--- src/rtl/sap2_tstate_sequencer_if.sv ---
// Handshake/bus bundle between the SAP-2 T-state sequencer and its datapath.
// The master side owns the IR and memory-ready inputs; the slave is the sequencer.
interface sap2_tstate_sequencer_if;
  logic [7:0]  iOpcode;
  logic        iMemReady;
  logic [5:0]  oT;
  logic [15:0] oCon;
  logic        oInstrDone;
  logic        oHalt;
  logic        oIllegal;

  modport master (
    output iOpcode,
    output iMemReady,
    input  oT,
    input  oCon,
    input  oInstrDone,
    input  oHalt,
    input  oIllegal
  );

  modport slave (
    input  iOpcode,
    input  iMemReady,
    output oT,
    output oCon,
    output oInstrDone,
    output oHalt,
    output oIllegal
  );
endinterface

--- src/rtl/sap2_tstate_sequencer.sv ---
// SAP-2 controller-sequencer: variable-length T-state machine (falling-edge state)
// producing the one-hot T-state and the 16-bit datapath control word.
module sap2_tstate_sequencer (
  input  logic                     iClk,
  input  logic                     iReset,
  sap2_tstate_sequencer_if.slave   bus
);

  typedef enum logic [2:0] {
    ST_T1   = 3'd0,
    ST_T2   = 3'd1,
    ST_T3   = 3'd2,
    ST_T4   = 3'd3,
    ST_T5   = 3'd4,
    ST_T6   = 3'd5,
    ST_HALT = 3'd6
  } state_t;

  typedef enum logic [3:0] {
    OP_NOP   = 4'd0,
    OP_MOVAB = 4'd1,
    OP_MOVBA = 4'd2,
    OP_ADD   = 4'd3,
    OP_SUB   = 4'd4,
    OP_INR   = 4'd5,
    OP_DCR   = 4'd6,
    OP_MVIA  = 4'd7,
    OP_MVIB  = 4'd8,
    OP_OUT   = 4'd9,
    OP_HLT   = 4'd10,
    OP_ILL   = 4'd11
  } opClass_t;

  localparam logic [15:0] CP  = 16'h0001;
  localparam logic [15:0] EP  = 16'h0002;
  localparam logic [15:0] LM  = 16'h0004;
  localparam logic [15:0] CE  = 16'h0008;
  localparam logic [15:0] LI  = 16'h0010;
  localparam logic [15:0] LA  = 16'h0020;
  localparam logic [15:0] EA  = 16'h0040;
  localparam logic [15:0] SU  = 16'h0080;
  localparam logic [15:0] EU  = 16'h0100;
  localparam logic [15:0] LB  = 16'h0200;
  localparam logic [15:0] EB  = 16'h0400;
  localparam logic [15:0] LO  = 16'h0800;
  localparam logic [15:0] LT  = 16'h1000;
  localparam logic [15:0] INC = 16'h2000;
  localparam logic [15:0] DEC = 16'h4000;

  function automatic opClass_t decodeOp(input logic [7:0] op);
    case (op)
      8'h00:   decodeOp = OP_NOP;
      8'h78:   decodeOp = OP_MOVAB;
      8'h47:   decodeOp = OP_MOVBA;
      8'h80:   decodeOp = OP_ADD;
      8'h90:   decodeOp = OP_SUB;
      8'h3C:   decodeOp = OP_INR;
      8'h3D:   decodeOp = OP_DCR;
      8'h3E:   decodeOp = OP_MVIA;
      8'h06:   decodeOp = OP_MVIB;
      8'hD3:   decodeOp = OP_OUT;
      8'h76:   decodeOp = OP_HLT;
      default: decodeOp = OP_ILL;
    endcase
  endfunction

  function automatic logic [5:0] toOneHot(input state_t s);
    case (s)
      ST_T1:   toOneHot = 6'b000001;
      ST_T2:   toOneHot = 6'b000010;
      ST_T3:   toOneHot = 6'b000100;
      ST_T4:   toOneHot = 6'b001000;
      ST_T5:   toOneHot = 6'b010000;
      ST_T6:   toOneHot = 6'b100000;
      default: toOneHot = 6'b000000;
    endcase
  endfunction

  state_t     state;
  state_t     nextState;
  opClass_t   opClass;
  logic [5:0] tReg;
  logic       haltReg;
  logic       illegalReg;
  logic [15:0] con;
  logic       done;

  // Next-state and done decode; stalls hold T3 and the MVI memory-read T6.
  always_comb begin
    opClass   = decodeOp(bus.iOpcode);
    nextState = ST_T1;
    done      = 1'b0;
    case (state)
      ST_T1: nextState = ST_T2;
      ST_T2: nextState = ST_T3;
      ST_T3: begin
        if (bus.iMemReady) begin
          nextState = ST_T4;
        end else begin
          nextState = ST_T3;
        end
      end
      ST_T4: begin
        case (opClass)
          OP_ADD, OP_SUB, OP_MVIA, OP_MVIB, OP_OUT: nextState = ST_T5;
          OP_HLT: begin
            nextState = ST_HALT;
            done      = 1'b1;
          end
          default: begin
            nextState = ST_T1;
            done      = 1'b1;
          end
        endcase
      end
      ST_T5: begin
        case (opClass)
          OP_MVIA, OP_MVIB, OP_OUT: nextState = ST_T6;
          default: begin
            nextState = ST_T1;
            done      = 1'b1;
          end
        endcase
      end
      ST_T6: begin
        case (opClass)
          OP_MVIA, OP_MVIB: begin
            if (bus.iMemReady) begin
              nextState = ST_T1;
              done      = 1'b1;
            end else begin
              nextState = ST_T6;
              done      = 1'b0;
            end
          end
          default: begin
            nextState = ST_T1;
            done      = 1'b1;
          end
        endcase
      end
      ST_HALT: nextState = ST_HALT;
      default: nextState = ST_T1;
    endcase
  end

  // Control word: fixed fetch words in T1-T3, opcode-decoded words in T4-T6.
  always_comb begin
    con = 16'h0000;
    case (state)
      ST_T1: con = EP | LM;
      ST_T2: con = CP;
      ST_T3: con = CE | LI;
      ST_T4: begin
        case (opClass)
          OP_MOVAB:                 con = EB | LA;
          OP_MOVBA:                 con = EA | LB;
          OP_ADD, OP_SUB:           con = EB | LT;
          OP_INR:                   con = INC | EU | LA;
          OP_DCR:                   con = DEC | EU | LA;
          OP_MVIA, OP_MVIB, OP_OUT: con = EP | LM;
          default:                  con = 16'h0000;
        endcase
      end
      ST_T5: begin
        case (opClass)
          OP_ADD:                   con = EU | LA;
          OP_SUB:                   con = SU | EU | LA;
          OP_MVIA, OP_MVIB, OP_OUT: con = CP;
          default:                  con = 16'h0000;
        endcase
      end
      ST_T6: begin
        case (opClass)
          OP_MVIA: con = CE | LA;
          OP_MVIB: con = CE | LB;
          OP_OUT:  con = EA | LO;
          default: con = 16'h0000;
        endcase
      end
      default: con = 16'h0000;
    endcase
  end

  // State register with registered one-hot T, halt and sticky illegal flags.
  always_ff @(negedge iClk or posedge iReset) begin
    if (iReset) begin
      state      <= ST_T1;
      tReg       <= 6'b000001;
      haltReg    <= 1'b0;
      illegalReg <= 1'b0;
    end else begin
      state   <= nextState;
      tReg    <= toOneHot(nextState);
      haltReg <= (nextState == ST_HALT);
      if ((state == ST_T4) && (opClass == OP_ILL)) begin
        illegalReg <= 1'b1;
      end else begin
        illegalReg <= illegalReg;
      end
    end
  end

  assign bus.oT         = tReg;
  assign bus.oCon       = con;
  assign bus.oInstrDone = done;
  assign bus.oHalt      = haltReg;
  assign bus.oIllegal   = illegalReg;

endmodule
--- src/flat_wrapper.sv ---
// flat-port wrapper written by rule: the top's interface ports become plain ports
module sap2_tstate_sequencer_flat 
  (iClk, iReset, bus_iOpcode, bus_iMemReady, bus_oT, bus_oCon, bus_oInstrDone, bus_oHalt, bus_oIllegal);
  sap2_tstate_sequencer_if bus_i ();
  input  logic iClk;
  input  logic iReset;
  input wire logic [$bits(bus_i.iOpcode)-1:0] bus_iOpcode;
  input wire logic [$bits(bus_i.iMemReady)-1:0] bus_iMemReady;
  output wire logic [$bits(bus_i.oT)-1:0] bus_oT;
  output wire logic [$bits(bus_i.oCon)-1:0] bus_oCon;
  output wire logic [$bits(bus_i.oInstrDone)-1:0] bus_oInstrDone;
  output wire logic [$bits(bus_i.oHalt)-1:0] bus_oHalt;
  output wire logic [$bits(bus_i.oIllegal)-1:0] bus_oIllegal;
  assign bus_i.iOpcode = bus_iOpcode;
  assign bus_i.iMemReady = bus_iMemReady;
  assign bus_oT = bus_i.oT;
  assign bus_oCon = bus_i.oCon;
  assign bus_oInstrDone = bus_i.oInstrDone;
  assign bus_oHalt = bus_i.oHalt;
  assign bus_oIllegal = bus_i.oIllegal;
  sap2_tstate_sequencer u_core (.iClk(iClk), .iReset(iReset), .bus(bus_i));
endmodule
--- config.mk ---
export PLATFORM = asap7
export DESIGN_NAME = sap2_tstate_sequencer_flat
export DESIGN_NICKNAME = d
export VERILOG_FILES = /design/src/rtl/sap2_tstate_sequencer_if.sv /design/src/rtl/sap2_tstate_sequencer.sv /design/src/flat_wrapper.sv
export SDC_FILE = /design/constraint.sdc
export NUM_CORES = 1
export LEC_CHECK = 0
export BUFFER_PORTS_ARGS = -buffer_cell BUFx3_ASAP7_75t_R
export CORE_AREA = 2 2 10.3 10.5
export CORNER = BC
export CTS_BUF_LIST = BUFx4_ASAP7_75t_R
export DETAILED_ROUTE_END_ITERATION = 10
export DIE_AREA = 0 0 12.3 12.5
export GPL_TIMING_DRIVEN = 0
export PLACE_DENSITY = 0.47
export SLEW_MARGIN = 0
export SYNTH_ARGS = -nofsm -noshare
export SYNTH_HDL_FRONTEND = slang
export SYNTH_SLANG_ARGS = --single-unit
--- constraint.sdc ---
# times in ps, capacitances in fF
create_clock -name iClk -period 265 [get_ports iClk]
set_input_delay 13.25 -clock iClk [delete_from_list [all_inputs] [get_ports iClk]]
set_output_delay 13.25 -clock iClk [all_outputs]
set_load 0.5 [all_outputs]
==> impl_metrics.csv, run 1 <==
group,metric,value,unit
run_status,status,"finished, violations left",
run_status,violations,"setup timing",
clocking,htree_levels,1,
worst_setup_path,r2r_slack,49,ps
worst_setup_path,arrival,333,ps
timing,max_slew.worst_pin.slew,67.1,ps
worst_setup_path,critical_path.startpoint,"u_core.state[1]$_DFF_NP0_",
yosys,syn_inst,156,
hold_path,whs_endpoint,"u_core.bus.oIllegal$_DFFE_NP0P_",
routing,via_count,1576,
placed_design,gp_congestion,0.523,
placed_design,hpwl,371,µm
clocking,cts_tree,"done",
global_route,grt_pass1_vias,1503,
timing,fin_ws,-81.2,ps
placed_design,portBuffers,31,
yosys,syn_area_per_cell,0.106,µm²
placed_design,placedCellCount,257,
worst_setup_path,cp.required,252,ps
power_and_ir_drop,power_density,15700,mW/mm²
global_route,grt_max_degree,12,
timing,rsz0062_at_grt,"true",
yosys,synth.ff_latch_count,11,
yosys,synthFlopType,"DFFASRHQNx1",
layout,final_cell_mix,"BUFx3, INVx1, AND3x1",
routing,routedWlPerCell,1.56,µm
clocking,cts_inserted_buffers,3,
global_route,overflow,0,
power_and_ir_drop,leakagePower,18.2,nW
floorplan,dieHeight,12.5,µm
layout,fill_cells,390,
timing,hold_ws,46.2,ps
global_route,grt_usage,3.54,%
layout,nNetsFinal,241,
yosys,yosysWarnings,1,
timing,clock_skew,1.78,ps
hold_path,hp-class,"flip-flop to flip-flop",
floorplan,die_w,12.3,µm
placed_design,pre_cts_ws,-76.7,ps
timing,final-setup-viol-count,22,
layout,area_delta_synth_final,58.3,%
floorplan,coreArea,66.5,µm²
timing,hold_violations,0,
hold_path,hold_depth,2,
floorplan,start_util,25.0,%
layout,multiInputGateArea,11.0,µm²
worst_setup_path,critPathCaptureType,"output pin",
global_route,grt_pass1_wl,711,µm
power_and_ir_drop,peakVddDrop,0.00262,V
job,maxCapViolCount,0,
layout,layout.cells.non_filler,289,
yosys,async_flop_share,100,%
clocking,clock-root-buffer,"BUFx4",
yosys,yosysUniqueCellTypes,36,
worst_setup_path,crit_chain,"BUFx6f > INVx5 > AND3x4 > INVx3 > AOI211x1 > OA211x2 > BUFx3",
worst_setup_path,start_kind,"flip-flop",
clocking,insertion_delay,45,ps
clocking,cts_max_path_buffers,2,
worst_setup_path,path_class,"flip-flop to output pin",
hold_path,hold_start,"u_core.bus.oIllegal$_DFFE_NP0P_",
worst_setup_path,cp_max_fo,7,
layout,n_antenna_cell,0,
yosys,ys_seq_area_share,25.1,%
layout,drive_above_1_share,45.4,%
yosys,netlist_area,16.6,µm²
layout,final_common_cell,"BUFx3",
worst_setup_path,r2r-end,"u_core.bus.oT[4]$_DFF_NP0_",
floorplan,io_pins,36,
routing,antenna_left,0,
layout,regArea,4.17,µm²
routing,drc_errors,0,
floorplan,dieArea,154,µm²
routing,via_per_inst,5.45,
routing,dr.pass1.iters,3,
worst_setup_path,cpMaxStageDelayCell,"DFFASRHQNx1",
worst_setup_path,r2r_start,"u_core.state[1]$_DFF_NP0_",
worst_setup_path,ff2ff_path_depth,10,
worst_setup_path,path_buf_inv,4,
timing,max_slew_margin,79.0,%
routing,routed_wl,452,µm
clocking,clk_pin_slew,7,ps
floorplan,rows,30,
layout,final_util,39.5,%
timing,final-max-slew-violation-count,0,
clocking,clock_sink_count,11,
worst_setup_path,max_stage_delay,41,ps
worst_setup_path,crit_family,"compound AO/OA/AOI/OAI gates",
routing,drtIter0Drc,36,
-- cell type report --
cell class / count / share of cell area (%)
Clock inverter: 12 / 2.00
Buffer: 10 / 4.61
Inverter: 31 / 6.16
Tie cell: 12 / 2.00
Sequential cell: 11 / 15.9
Tap cell: 60 / 6.66
Multi-Input combinational cell: 101 / 41.9
Timing Repair Buffer: 49 / 19.6
Clock buffer: 3 / 1.17
-- worst reg2reg max path: stages, from the launching register on --
cell,delay [ps]
DFFASRHQNx1,41
BUFx6f,17
BUFx3,13
BUFx6f,13
BUFx3,16
NOR2x1,13
AND3x1,21
AOI21x1,9
AO32x2,33
INVx4,7
AND3x2,19
-- cell families (layout without fill, tap and decap cells) --
family,after synthesis,in the layout,share of synthesized area (%)
other,2,12,0.527
AO/OA/AOI/OAI,35,35,22.9
buffers and inverters,42,105,14.1
flip-flops,11,11,25.1
AND/OR/NAND/NOR,66,66,37.3
-- metrics by stage --
step / area [µm²] / setup TNS [ps] / total power [mW]
after floorplan: 17.6 / -389 / 0.228
after global placement: 22.1 / -790 / 0.290
after detailed placement: 22.1 / -778 / 0.289
after CTS: 24.9 / -1123 / 0.405
after global routing: 26.3 / -1264 / 0.432
final: 26.3 / -1142 / 0.413
-- state kept, by name, summed over array words and instances, names as in the netlist --
| name | flops |
|---|---|
| u_core.bus.oT | 6 |
| u_core.bus.oIllegal | 1 |
| u_core.state | 3 |
| u_core.bus.oHalt | 1 |
-- layer usage --
metal	global-route usage, %	vias to the layer above	routed length [µm]
M3	6.94	72	221
M1	-	669	-
M5	1.44	0	24
M6	0	0	0
M7	0	-	0
M4	1.28	25	32
M2	7.57	810	173
-- report_power, final --
part	total [mW]	switching, mW	internal (mW)
Clock	0.0757	0.0388	0.0369
Combinational	0.259	0.107	0.152
Sequential	0.0786	0.00641	0.0722
-- cells in the mapped netlist, types with 2 or more instances --
cell         number  area (µm²)
INVx1            30        1.31
NAND2x1           9       0.787
OR2x2             4       0.350
AO21x2            2       0.204
OA211x2           2       0.233
AND5x1            2       0.233
OR3x2             2       0.204
AO32x1            3       0.350
AND4x1            6       0.612
OR5x1             2       0.233
DFFASRHQNx1      11        4.17
OAI21x1           2       0.233
OR4x1             7       0.714
NOR2x1            6       0.525
AND2x2            7       0.612
OA21x2            5       0.510
BUFx2             6       0.437
OR3x1             3       0.262
AND3x1           16        1.40
AOI21x1           3       0.350
BUFx3             2       0.175
AO21x1           12        1.05
-- how the worst max path moves through the flow --
stage	to	slack, ps	cells after the start
global route	bus_oCon[10]	-88	7
finish	bus_oCon[10]	-81	7
floorplan	u_core.bus.oT[4]$_DFF_NP0_	-62	8
global placement	u_core.bus.oT[4]$_DFF_NP0_	-78	8
CTS	bus_oCon[10]	-84	7
detailed placement	u_core.bus.oT[4]$_DFF_NP0_	-77	8
-- repair_timing --
item	CTS	global route
pin swaps	11	15
setup buffers	13	8
setup endpoints to repair	21	22
hold buffers	0	0
resized for setup	25	17
Power figures use the tool's default switching activity.
==> run 2, diff against run 1 <==
--- a/config.mk
+++ b/config.mk
@@ -6,11 +6,11 @@
 export NUM_CORES = 1
 export LEC_CHECK = 0
 export BUFFER_PORTS_ARGS = -buffer_cell BUFx3_ASAP7_75t_R
-export CORE_AREA = 2 2 10.3 10.5
+export CORE_AREA = 1 1 8.9 9.9
 export CORNER = BC
 export CTS_BUF_LIST = BUFx4_ASAP7_75t_R
 export DETAILED_ROUTE_END_ITERATION = 10
-export DIE_AREA = 0 0 12.3 12.5
+export DIE_AREA = 0 0 9.9 10.9
 export GPL_TIMING_DRIVEN = 0
 export PLACE_DENSITY = 0.47
 export SLEW_MARGIN = 0
==> run 2 against run 1 <==
The run still ends with setup timing unresolved. Die area shrank 30%. First-iteration DRC count grew 5.6%. Cell area grew 3.2%. Flip-flop and latch count is the same. Non-clock buffer count grew 10. Combinational power grew 7%. Clock skew grew 0.45 ps. Final cell count grew 4.8%. Total power grew 5.9%. Critical endpoint unchanged. Largest power group unchanged.
==> impl_metrics.csv, run 2 (same netlist as run 1, synthesis figures left out) <==
group,metric,value,unit
run_status,status,"finished, violations left",
run_status,violations,"setup timing",
placed_design,gp_congestion,0.505,
job,maxCapViolCount,0,
layout,largest_reg_flops,6,
global_route,grt_max_degree,12,
layout,n_antenna_cell,0,
layout,final_cell_mix,"BUFx3, INVx1, AND3x1, AO21x1",
hold_path,hp-class,"flip-flop to flip-flop",
timing,max_slew_margin,78.8,%
global_route,grt_usage,4.81,%
global_route,top_usage_layer,"M3",
layout,nNetsFinal,251,
placed_design,placedCellCount,261,
routing,routed_wl,433,µm
power_and_ir_drop,swShare,37.0,%
placed_design,pre_cts_ws,-77.0,ps
routing,routedWlPerCell,1.43,µm
layout,design_area,27.1,µm²
power_and_ir_drop,pwr-share-seq,17.9,%
layout,drive_above_1_share,48.1,%
timing,clock_skew,2.23,ps
worst_setup_path,cpMaxStageDelayCell,"DFFASRHQNx1",
placed_design,portBuffers,31,
placed_design,place_area,22.2,µm²
timing,final-setup-viol-count,20,
power_and_ir_drop,power_density,16100,mW/mm²
worst_setup_path,critPathCaptureType,"output pin",
global_route,grt_util_m3,10.2,%
floorplan,coreArea,67.7,µm²
worst_setup_path,cp_max_fo,7,
routing,via_per_inst,5.43,
timing,final-max-slew-violation-count,0,
floorplan,dieArea,108,µm²
floorplan,dieHeight,10.9,µm
worst_setup_path,start_kind,"flip-flop",
layout,final_common_cell,"BUFx3",
timing,max_slew.worst_pin.slew,67.7,ps
timing,setup_tns,-1158,ps
clocking,clk_pin_slew,7,ps
floorplan,start_util,24.5,%
routing,dr.pass1.iters,3,
clocking,htree_levels,1,
floorplan,die_w,9.90,µm
worst_setup_path,arrival,335,ps
routing,drtIter0Drc,38,
global_route,overflow,0,
worst_setup_path,max_stage_delay,41,ps
floorplan,rows,32,
clocking,cts_max_path_buffers,2,
global_route,use_m4,1.81,%
worst_setup_path,crit_chain,"BUFx6f > INVx5 > AND3x4 > INVx3 > AOI211x1 > OA211x2 > BUFx3",
power_and_ir_drop,intPower,0.276,mW
clocking,holdBufCountCts,0,
power_and_ir_drop,p_clk_share,18.5,%
power_and_ir_drop,peakVddDrop,0.00333,V
layout,layout.cells.non_filler,303,
clocking,cts_inserted_buffers,3,
power_and_ir_drop,p_switching,0.162,mW
worst_setup_path,path_class,"flip-flop to output pin",
global_route,grt_pass1_vias,1578,
power_and_ir_drop,leakagePower,18.9,nW
clocking,insertion_delay,46,ps
clocking,clock_sink_count,11,
power_and_ir_drop,p_comb_share,63.5,%
routing,via_count,1645,
floorplan,io_pins,36,
clocking,cts_tree,"done",
routing,drc_errors,0,
worst_setup_path,path_buf_inv,4,
routing,antenna_left,0,
global_route,grt_pass1_wl,684,µm
timing,hold_violations,0,
global_route,use_m2,9.00,%
clocking,clock-root-buffer,"BUFx4",
placed_design,hpwl,326,µm
layout,final_util,40.1,%
layout,area_delta_synth_final,63.4,%
timing,rsz0062_at_grt,"true",
worst_setup_path,cp.required,252,ps
timing,fin_ws,-82.8,ps
worst_setup_path,crit_family,"compound AO/OA/AOI/OAI gates",
-- run 2: cell count changes in the layout (fill, tap and decap cells not counted) --
cell     change
AND2x2       +1
INVx2        +1
INVx1        -2
BUFx4f       +2
AO21x1       +1
INVx3        +1
BUFx3        +9
BUFx12f      -1
AND2x4       -1
AO21x2       -1
-- run 2: final cells by class --
type                            count  area, µm²
Fill cell                         361       40.5
Multi-Input combinational cell    101       10.9
Tie cell                           12      0.525
Inverter                           31       1.63
Sequential cell                    11       4.17
Tap cell                           64       1.87
Timing Repair Buffer               59       5.92
Clock buffer                        3      0.306
Buffer                             10       1.21
Clock inverter                     12      0.554
-- run 2: stage by stage --
stage,total power [mW],hold WS (ps)
after floorplan,0.228,44.9
after global placement,0.288,47.4
after detailed placement,0.288,46.7
after CTS,0.401,46.7
after global routing,0.454,48.6
final,0.438,46.7
-- run 2: tightest hold or removal path, delay by kind of cell, from the launching register on --
kind | cells | cell delay (ps)
flops | 1 | 36
compound gates | 1 | 13
buf+inv | 1 | 8
-- run 2: metal layers --
| layer | vias to the layer above | wire length, µm |
|---|---|---|
| M5 | 0 | 13 |
| M4 | 17 | 34 |
| M3 | 79 | 230 |
| M6 | 0 | 0 |
| M7 | - | 0 |
| M2 | 860 | 153 |
| M1 | 689 | - |
-- run 2: worst paths after layout --
| path | from | end | slack, ps | depth (start not counted) |
|---|---|---|---|---|
| worst max register to register | u_core.state[1]$_DFF_NP0_ | u_core.bus.oT[4]$_DFF_NP0_ | 47 | 10 |
| worst min-delay path | u_core.bus.oIllegal$_DFFE_NP0P_ | u_core.bus.oIllegal$_DFFE_NP0P_ | 47 | 2 |
| min in group asynchronous | iReset | u_core.bus.oT[5]$_DFF_NP0_ | 113 | 2 |
| max in group asynchronous | iReset | u_core.bus.oT[0]$_DFF_NP1_ | 119 | 2 |
| worst min register to register | u_core.bus.oIllegal$_DFFE_NP0P_ | u_core.bus.oIllegal$_DFFE_NP0P_ | 47 | 2 |
| worst max-delay path | u_core.state[1]$_DFF_NP0_ | bus_oCon[10] | -83 | 7 |
-- run 2: repair_timing --
item                       in CTS  in global routing
hold endpoints to repair        0                  0
resized for setup              22                 17
setup endpoints to repair      21                 22
pin swaps                      12                 16
setup buffers                  16                 13
-- run 2: power groups by stage --
stage	Combinational [mW]	Sequential (mW)	Clock [mW]
detailed placement	0.197	0.0781	0.0135
global placement	0.197	0.0779	0.0135
finish	0.278	0.0786	0.0811
global route	0.288	0.0791	0.0866
CTS	0.242	0.0787	0.0804
floorplan	0.137	0.0776	0.0135
==> run 3, diff against run 2 <==
--- a/config.mk
+++ b/config.mk
@@ -5,12 +5,13 @@
 export SDC_FILE = /design/constraint.sdc
 export NUM_CORES = 1
 export LEC_CHECK = 0
+export ABC_AREA = 1
 export BUFFER_PORTS_ARGS = -buffer_cell BUFx3_ASAP7_75t_R
-export CORE_AREA = 1 1 8.9 9.9
+export CORE_AREA = 1 1 9.2 10.2
 export CORNER = BC
 export CTS_BUF_LIST = BUFx4_ASAP7_75t_R
 export DETAILED_ROUTE_END_ITERATION = 10
-export DIE_AREA = 0 0 9.9 10.9
+export DIE_AREA = 0 0 10.2 11.2
 export GPL_TIMING_DRIVEN = 0
 export PLACE_DENSITY = 0.47
 export SLEW_MARGIN = 0
==> constraint.sdc (replaced) <==
# times in ps, capacitances in fF
create_clock -name iClk -period 265 [get_ports iClk]
set_input_delay 53 -clock iClk [delete_from_list [all_inputs] [get_ports iClk]]
set_output_delay 53 -clock iClk [all_outputs]
set_load 0.5 [all_outputs]
==> run 3 against run 2 <==
The flow still finishes with violations (setup timing). Non-clock buffer count rose by 11. Worst setup slack got worse by 31 ps. Flip-flop and latch count did not move. Highest routed layer unchanged. Via count fell by 4.8%. Synthesized cell count rose by 9.0%. First-iteration DRC count fell by 50%.
==> impl_metrics.csv, run 3 <==
group,metric,value,unit
clocking,insertion_delay,45,ps
yosys,syn_area_per_cell,0.104,µm²
global_route,grt_usage,4.47,%
routing,via_per_inst,4.66,
layout,nNetsFinal,282,
yosys,yosysWarnings,1,
floorplan,rows,33,
timing,max_slew.worst_pin.slew,70.4,ps
clocking,cts_max_path_buffers,2,
yosys,syn_inst,170,
power_and_ir_drop,power_density,14000,mW/mm²
worst_setup_path,ff2ff_path_depth,10,
worst_setup_path,arrival,326,ps
floorplan,coreArea,72.7,µm²
placed_design,hpwl,308,µm
placed_design,gp_congestion,0.503,
yosys,synth_area_leader_cell,"DFFASRHQNx1",
floorplan,dieHeight,11.2,µm
layout,largest_reg_flops,6,
timing,max_slew_margin,78.0,%
timing,final-setup-viol-count,30,
clocking,clock-root-buffer,"BUFx4",
yosys,synthFlopType,"DFFASRHQNx1",
timing,clock_skew,2.74,ps
layout,n_antenna_cell,0,
hold_path,hp-class,"flip-flop to flip-flop",
power_and_ir_drop,finalPower,0.441,mW
routing,routedWlPerCell,1.21,µm
yosys,synth_common_cells,"INVx1, NAND2x1, NOR2x1",
yosys,netlist_area,17.7,µm²
timing,setup_tns,-2073,ps
worst_setup_path,cp_max_fo,4,
hold_path,hold_depth,3,
run_status,status,"finished, violations left",
clocking,holdBufCountCts,0,
power_and_ir_drop,peakVddDrop,0.00329,V
yosys,yosysUniqueCellTypes,24,
routing,via_count,1566,
worst_setup_path,critPathCaptureType,"output pin",
power_and_ir_drop,leakagePower,23.2,nW
layout,design_area,31.5,µm²
clocking,clock_sink_count,11,
layout,area_delta_synth_final,77.7,%
clocking,cts_inserted_buffers,3,
yosys,async_flop_share,100,%
timing,rsz0062_at_grt,"true",
run_status,violations,"setup timing",
job,maxCapViolCount,0,
placed_design,portBuffers,34,
yosys,synth_adder_area_share,0,%
timing,final-max-slew-violation-count,0,
routing,drtIter0Drc,19,
floorplan,dieArea,114,µm²
layout,final_cell_mix,"BUFx3, INVx1, NOR2x1, NAND2x2, NAND2x1",
clocking,cts_tree,"done",
yosys,synth_compound_area_share,10.6,%
layout,regArea,4.17,µm²
layout,multiInputGateArea,13.4,µm²
layout,final_util,43.4,%
yosys,synth_area_leaders,"DFFASRHQNx1, NAND2x1, NOR2x1, INVx1, AND3x1",
global_route,grt_pass1_wl,652,µm
yosys,synth-xor-area-share,0,%
global_route,grt_max_degree,12,
worst_setup_path,path_class,"flip-flop to output pin",
layout,final_common_cell,"BUFx3",
floorplan,io_pins,36,
global_route,overflow,0,
yosys,synth.most_common_cell,"INVx1",
routing,drc_errors,0,
clocking,clk_pin_slew,8,ps
timing,hold_violations,0,
routing,dr.pass1.iters,3,
yosys,synth_comb_area_leader,"simple AND/OR/NAND/NOR gates",
yosys,synth.ff_latch_count,11,
routing,antenna_left,0,
timing,fin_ws,-114,ps
placed_design,place_area,24.2,µm²
clocking,htree_levels,1,
global_route,grt_pass1_vias,1580,
worst_setup_path,cp.required,212,ps
layout,fill_cells,393,
yosys,synth_top_area_share,23.5,%
floorplan,start_util,24.4,%
yosys,ys_seq_area_share,23.5,%
yosys,yosys.area_share.simple,52.9,%
layout,drive_above_1_share,54.4,%
routing,routed_wl,407,µm
floorplan,die_w,10.2,µm
worst_setup_path,start_kind,"flip-flop",
run 3: cell count changes in the layout (fill, tap and decap cells not counted), moves of 7 or more:
cell | before | now
NOR2x2 | 1 | 14
AO21x1 | 12 | 4
NOR2x1 | 5 | 19
NAND2x1 | 8 | 16
OR4x1 | 7 | 0
NAND2x2 | 1 | 17
BUFx3 | 53 | 62
run 3: final timing paths:
check | from | to | slack, ps
setup / recovery | u_core.state[0]$_DFF_NP0_ | bus_oCon[5] | -114
hold / removal | u_core.bus.oIllegal$_DFFE_NP0P_ | u_core.bus.oIllegal$_DFFE_NP0P_ | 57
setup reg to reg | u_core.state[0]$_DFF_NP0_ | u_core.bus.oT[2]$_DFF_NP0_ | 59
hold reg to reg | u_core.bus.oIllegal$_DFFE_NP0P_ | u_core.bus.oIllegal$_DFFE_NP0P_ | 57
max in group asynchronous | iReset | u_core.bus.oT[0]$_DFF_NP1_ | 77
min in group asynchronous | iReset | u_core.bus.oT[4]$_DFF_NP0_ | 154
run 3: layout make-up:
| cell class | count | area share [%] |
|---|---|---|
| multi-input cells | 113 | 42.5 |
| repair buffers | 77 | 26.0 |
| flip-flops and latches | 11 | 13.2 |
| inverters | 39 | 6.93 |
| well taps | 66 | 6.10 |
| clock inverters | 12 | 1.66 |
| tie cells | 12 | 1.66 |
| clock buffers | 3 | 0.971 |
| plain buffers | 3 | 0.971 |
run 3: power breakdown:
part	internal, mW	leakage [nW]	switching, mW
logic	0.159	21.6	0.122
registers	0.0723	1.20	0.0101
clock network	0.0370	0.424	0.0400
run 3: worst max-delay path, cell delays in order, from the launching register on:
cell and delay, ps:
DFFASRHQNx1 56, INVx1 18, AND3x4 25, AND2x2 17, AOI21x1 7, NAND2x1 11
BUFx3 13
run 3: through the flow:
stage,setup slack (ps),hold slack [ps],instances
6_report,-114,57.4,336
5_1_grt,-121,59.9,336
3_5_place_dp,-103,46.9,280
2_1_floorplan,-69.3,44.9,180
3_3_place_gp,-103,46.4,280
4_1_cts,-113,57.9,318
run 3: logic make-up after synthesis:
| group | after synthesis |
|---|---|
| other | 2 |
| AOI/OAI and AO/OA | 17 |
| buffers and inverters | 44 |
| DFF | 11 |
| and+or+nand+nor | 96 |
run 3: metal layers:
metal	global-route usage, %	wire [µm]	up-vias
M1	-	-	688
M7	0	0	-
M6	0	0	0
M2	7.93	127	791
M3	10.3	229	66
M4	2.05	37	21
M5	1.30	12	0
run 3: what timing repair did:
action	CTS	global route
endpoints found under the setup margin	31	32
pin swaps	30	25
gates resized for setup	39	16
setup buffers	25	18
